`config.mk`:
```
export PLATFORM = ihp-sg13g2
export DESIGN_NAME = fetch_unit
export DESIGN_NICKNAME = d
export VERILOG_FILES = /design/src/rtl/cpu_pkg.sv /design/src/rtl/fetch_skid.sv /design/src/rtl/fetch_unit.sv
export SDC_FILE = /design/constraint.sdc
export NUM_CORES = 1
export LEC_CHECK = 0
export BUFFER_PORTS_ARGS = -buffer_cell sg13g2_buf_2
export CAP_MARGIN = 10
export CORE_UTILIZATION = 40
export CTS_BUF_LIST = sg13g2_buf_4
export CTS_CLUSTER_SIZE = 4
export DETAILED_ROUTE_END_ITERATION = 10
export GPL_ROUTABILITY_DRIVEN = 0
export SYNTH_ARGS = -nofsm -noshare
export SYNTH_HDL_FRONTEND = slang
export SYNTH_SLANG_ARGS = --single-unit
```
`constraint.sdc`:
```
create_clock -name clk -period 4.9 [get_ports clk]
set_input_delay 0.98 -clock clk [delete_from_list [all_inputs] [get_ports clk]]
set_output_delay 0.98 -clock clk [all_outputs]
set_load 0.005 [all_outputs]
```
`src/rtl/cpu_pkg.sv`:
```
// Shared CPU constants and word types
// used by fetch, ROM and decode.
package cpu_pkg;
  localparam int ADDR_W = 8;
  localparam int INSN_W = 15;

  typedef logic [ADDR_W-1:0] addr_t;
  typedef logic [INSN_W-1:0] insn_t;

  localparam addr_t RESET_PC = '0;
endpackage

```
`src/rtl/fetch_skid.sv`:
```
// One-entry holding register for a fetched
// word and its pc, with a valid flag.
module fetch_skid
  import cpu_pkg::*;
(
  input  logic  clk,
  input  logic  rst,
  input  logic  flush,
  input  logic  push,
  input  logic  pop,
  input  insn_t d,
  input  addr_t d_pc,
  output insn_t q,
  output addr_t q_pc,
  output logic  valid
);
  insn_t q_q, q_d;
  addr_t pc_q, pc_d;
  logic  valid_q, valid_d;

  always_comb begin
    q_d     = q_q;
    pc_d    = pc_q;
    valid_d = valid_q;
    if (push) begin
      q_d  = d;
      pc_d = d_pc;
    end
    if (flush)     valid_d = 1'b0;
    else if (push) valid_d = 1'b1;
    else if (pop)  valid_d = 1'b0;
  end

  always_ff @(posedge clk or posedge rst) begin
    if (rst) begin
      q_q     <= '0;
      pc_q    <= '0;
      valid_q <= 1'b0;
    end else begin
      q_q     <= q_d;
      pc_q    <= pc_d;
      valid_q <= valid_d;
    end
  end

  assign q     = q_q;
  assign q_pc  = pc_q;
  assign valid = valid_q;
endmodule

```
`src/rtl/fetch_unit.sv`:
```
// Instruction fetch: owns the pc, tracks the
// in-flight ROM read and buffers up to 2 words.
module fetch_unit
  import cpu_pkg::*;
(
  input  logic  clk,
  input  logic  rst,
  output addr_t rom_addr,
  input  insn_t rom_q,
  input  logic  redirect,
  input  addr_t redirect_pc,
  output logic  ir_valid,
  output insn_t ir,
  output addr_t ir_pc,
  input  logic  ir_ready
);
  addr_t pc_q, pc_d;
  logic  inflight_q, inflight_d;
  addr_t inflight_pc_q, inflight_pc_d;
  insn_t ir_q, ir_d;
  addr_t ir_pc_q, ir_pc_d;
  logic  ir_valid_q, ir_valid_d;

  insn_t skid_q;
  addr_t skid_pc;
  logic  skid_valid;

  logic       transfer;
  logic       issue;
  logic       to_ir;
  logic       skid_push;
  logic       skid_pop;
  logic [1:0] occ;

  always_comb begin
    transfer = ir_valid_q & ir_ready;
    occ = {1'b0, ir_valid_q}
        + {1'b0, skid_valid}
        + {1'b0, inflight_q}
        - {1'b0, transfer};
    issue = !redirect && (occ < 2'd2);
    // returning word bypasses the skid only
    // when nothing older is waiting ahead of it
    to_ir = inflight_q
          & (!ir_valid_q | transfer)
          & !skid_valid;
    skid_push = inflight_q & !to_ir;
    skid_pop  = transfer & skid_valid;

    pc_d          = pc_q;
    inflight_d    = issue;
    inflight_pc_d = inflight_pc_q;
    if (redirect) begin
      pc_d = redirect_pc;
    end else if (issue) begin
      pc_d          = pc_q + 1'b1;
      inflight_pc_d = pc_q;
    end

    ir_d       = ir_q;
    ir_pc_d    = ir_pc_q;
    ir_valid_d = ir_valid_q;
    if (skid_pop) begin
      ir_d       = skid_q;
      ir_pc_d    = skid_pc;
      ir_valid_d = 1'b1;
    end else if (to_ir) begin
      ir_d       = rom_q;
      ir_pc_d    = inflight_pc_q;
      ir_valid_d = 1'b1;
    end else if (transfer) begin
      ir_valid_d = 1'b0;
    end
    if (redirect) ir_valid_d = 1'b0;
  end

  always_ff @(posedge clk or posedge rst) begin
    if (rst) begin
      pc_q          <= RESET_PC;
      inflight_q    <= 1'b0;
      inflight_pc_q <= '0;
      ir_q          <= '0;
      ir_pc_q       <= '0;
      ir_valid_q    <= 1'b0;
    end else begin
      pc_q          <= pc_d;
      inflight_q    <= inflight_d;
      inflight_pc_q <= inflight_pc_d;
      ir_q          <= ir_d;
      ir_pc_q       <= ir_pc_d;
      ir_valid_q    <= ir_valid_d;
    end
  end

  fetch_skid u_skid (
    .clk   (clk),
    .rst   (rst),
    .flush (redirect),
    .push  (skid_push),
    .pop   (skid_pop),
    .d     (rom_q),
    .d_pc  (inflight_pc_q),
    .q     (skid_q),
    .q_pc  (skid_pc),
    .valid (skid_valid)
  );

  assign rom_addr = pc_q;
  assign ir_valid = ir_valid_q;
  assign ir       = ir_q;
  assign ir_pc    = ir_pc_q;
endmodule
```
==> flow_summary.yaml <==
run_status:
  status: "complete, but fails checks"
  violations: "max-fanout violations"
cts:
  clk_latency_ns: 0.28
  ctsResizeCount: 0
  cts_hold_buf: 0
  tritoncts: "built"
  post-cts-setup-buffers: 0
  cts.clk_slew.worst_paths_ns: 0.04
  cts-root-buf: "buf_4"
  htree_levels: 4
  clk_path_buf_depth: 2
  clock-sinks: 65
  cts_buffers: 17
worst_setup_path:
  worstReg2RegEnd: "u_skid.q[14]$_DFFE_PP0P_"
  cp.required_ns: 5.07
  endpoint_kind: "flop"
  crit_path_top_delay_cell: "buf_1"
  critPathCapture: "u_skid.q[14]$_DFFE_PP0P_"
  worst_setup_path_start_kind: "input pin"
  worstSetupPathType: "in -> reg"
  path_common_cell: "buf_1"
  arrival_ns: 2.03
  crit_path_start: "ir_ready"
  reg2reg_slack_ns: 3.50
  crit-reg2reg-launch: "ir_valid$_DFFE_PP0P_"
  path_cells: "buf_2 -> nor2b_2 -> o21ai_1 -> buf_1 -> buf_1 -> mux2_2"
  slowest_delay_ns: 0.25
  cp_max_fo: 8
  rr_worst_depth: 5
cells_and_area:
  fillCellCount: 791
  antenna_cells: 0
  final_common_cell: "nor2_1"
  final_nets: 401
  final_core_util_pct: 47.4
  syn_to_final_growth_pct: 14.3
  layout_common_cells: "nor2_1, dfrbpq_1, buf_2, nor3_1"
  drive_gt1_share_pct: 22.0
routing:
  vias_per_cell: 5.64
  wl_metal2_mm: 4.67
  drc: 0
  wl_per_cell_um: 23.6
  drtIter0Drc: 110
  drtAntennaViolNets: 0
  num_vias: 2182
  wirelength_mm: 9.14
  metal4_length_um: 105
  wl_metal3_mm: 4.37
  drtPass1Iterations: 5
floorplan:
  initial_utilization_pct: 41.5
  chipWidth_um: 152
  dieArea_um2: 23100
  core_um2: 13200
  tap_cells: 0
  rows: 30
  die_y_um: 152
  io_pins: 59
grt:
  grt_usage_pct: 5.72
  antenna_found_initial: 0
  grt_max_degree: 17
  grt_first_pass_wirelength_mm: 14.8
  grt_pass1_vias: 2341
  gr-total-overflow: 0
timing:
  hold_ws_ns: 0.315
  max_freq_mhz: 536
  period_needed_ns: 1.86
  drv_fanout: 1
  drv_slew: 0
  worst_pin_slew_ns: 0.357
  fin_skew_ns: 0.00554
  rsz0062_at_grt: "false"
  finalHoldViolCount: 0
  fin_crit_sh_pct: 38.1
  max-slew-margin-rel_pct: 85.7
  finalSetupTns_ns: 0
  setup_viol_count_final: 0
  layout_setup_ws_ns: 3.04
synthesis:
  avgSynthCellArea_um2: 19.3
  synth_nets: 312
  netlist_instances: 285
  synth_top_area_share_pct: 58.0
  synth_seq_cells: 65
  synth_area_um2: 5490
  synth.yosys.seq_area_share_pct: 58.0
  synth.distinct_cells: 31
  yosys_warnings: 1
  yosysTopAreaCell: "dfrbpq_1"
  ys_top_cells_by_area: "dfrbpq_1, nor2_1, mux2_1"
worst_hold_path:
  hp-class: "reg -> reg"
place:
  place_ws_ns: 2.75
  io_buffers: 58
  hpwl_mm: 6.85
flow_run:
  maxCapViolCount: 0
pwr:
  fin_total_pwr_uw: 1420
  ir_drop_uv: 2030
  powerDensity_nw_per_um2: 226
  leakage_uw: 0.466
[critical path: cells and delay by family]
kind | cells | cell delay, ns
muxes | 1 | 0.23
and+or+nand+nor | 1 | 0.05
buffers and inverters | 3 | 0.58
AOI/OAI and AO/OA | 1 | 0.19
[where the power goes]
| part | internal [uW] | switching (uW) | total [uW] |
|---|---|---|---|
| Clock | 135 | 131 | 267 |
| Sequential | 905 | 57.5 | 962 |
| Combinational | 114 | 76.2 | 190 |
[per-stage QoR]
step | cells | instance area, um2
global placement | 355 | 5940
CTS | 387 | 6270
global route | 387 | 6270
floorplan | 285 | 5490
finish | 387 | 6270
detailed placement | 355 | 5940
[sequential cells by signal (all words and copies together) (netlist names)]
signal         cells
inflight_q         1
ir                15
u_skid.valid       1
inflight_pc_q      8
ir_valid           1
u_skid.q          15
rom_addr           8
u_skid.q_pc        8
ir_pc              8
[cells by family (layout without fill, tap and decap cells)]
| logic type | after synthesis | in the layout | share of synthesized area [%] |
|---|---|---|---|
| AND/OR/NAND/NOR | 146 | 146 | 22.3 |
| multiplexers | 31 | 31 | 10.4 |
| buffers and inverters | 23 | 125 | 5.62 |
| AO/OA/AOI/OAI | 20 | 20 | 3.70 |
| flip-flops | 65 | 65 | 58.0 |
[worst min-delay path by stage]
stage,end,slack [ns],cells after the start,startpoint
detailed placement,ir_pc[2]$_DFFE_PP0P_,0.30,2,u_skid.q_pc[2]$_DFFE_PP0P_
finish,ir[9]$_DFFE_PP0P_,0.31,2,ir[9]$_DFFE_PP0P_
global placement,ir[5]$_DFFE_PP0P_,0.30,2,u_skid.q[5]$_DFFE_PP0P_
global route,ir[5]$_DFFE_PP0P_,0.33,2,u_skid.q[5]$_DFFE_PP0P_
CTS,ir[5]$_DFFE_PP0P_,0.32,2,u_skid.q[5]$_DFFE_PP0P_
floorplan,ir[14]$_DFFE_PP0P_,0.29,2,u_skid.q[14]$_DFFE_PP0P_
[per-layer routing]
metal | up-vias | part of all wire (%) | global-route usage, %
Metal5 | - | 0 | 0
Metal1 | 1208 | - | -
Metal4 | 0 | 1.1 | 0
Metal2 | 944 | 51 | 13.9
Metal3 | 30 | 48 | 9.45
[synthesized netlist by cell type, drive strengths merged]
master  count
nand3b      2
o21ai      11
nor4        1
or4         2
buf        15
inv         8
nor2       75
a221oi      1
a21o        1
and2        1
nor2b       5
nand2       9
and3        2
dfrbpq     65
nor3       30
nand3      15
nand2b      3
nand4       1
a21oi       6
a22oi       1
mux2       31
[layout make-up]
| type | count | area (um2) | area share, % |
|---|---|---|---|
| flip-flops and latches | 65 | 3180 | 50.8 |
| multi-input cells | 197 | 1990 | 31.8 |
| repair buffers | 85 | 722 | 11.5 |
| clock buffers | 17 | 247 | 3.93 |
| clock inverters | 15 | 81.6 | 1.30 |
| inverters | 8 | 43.5 | 0.694 |
(Power assumes the default switching activity.)
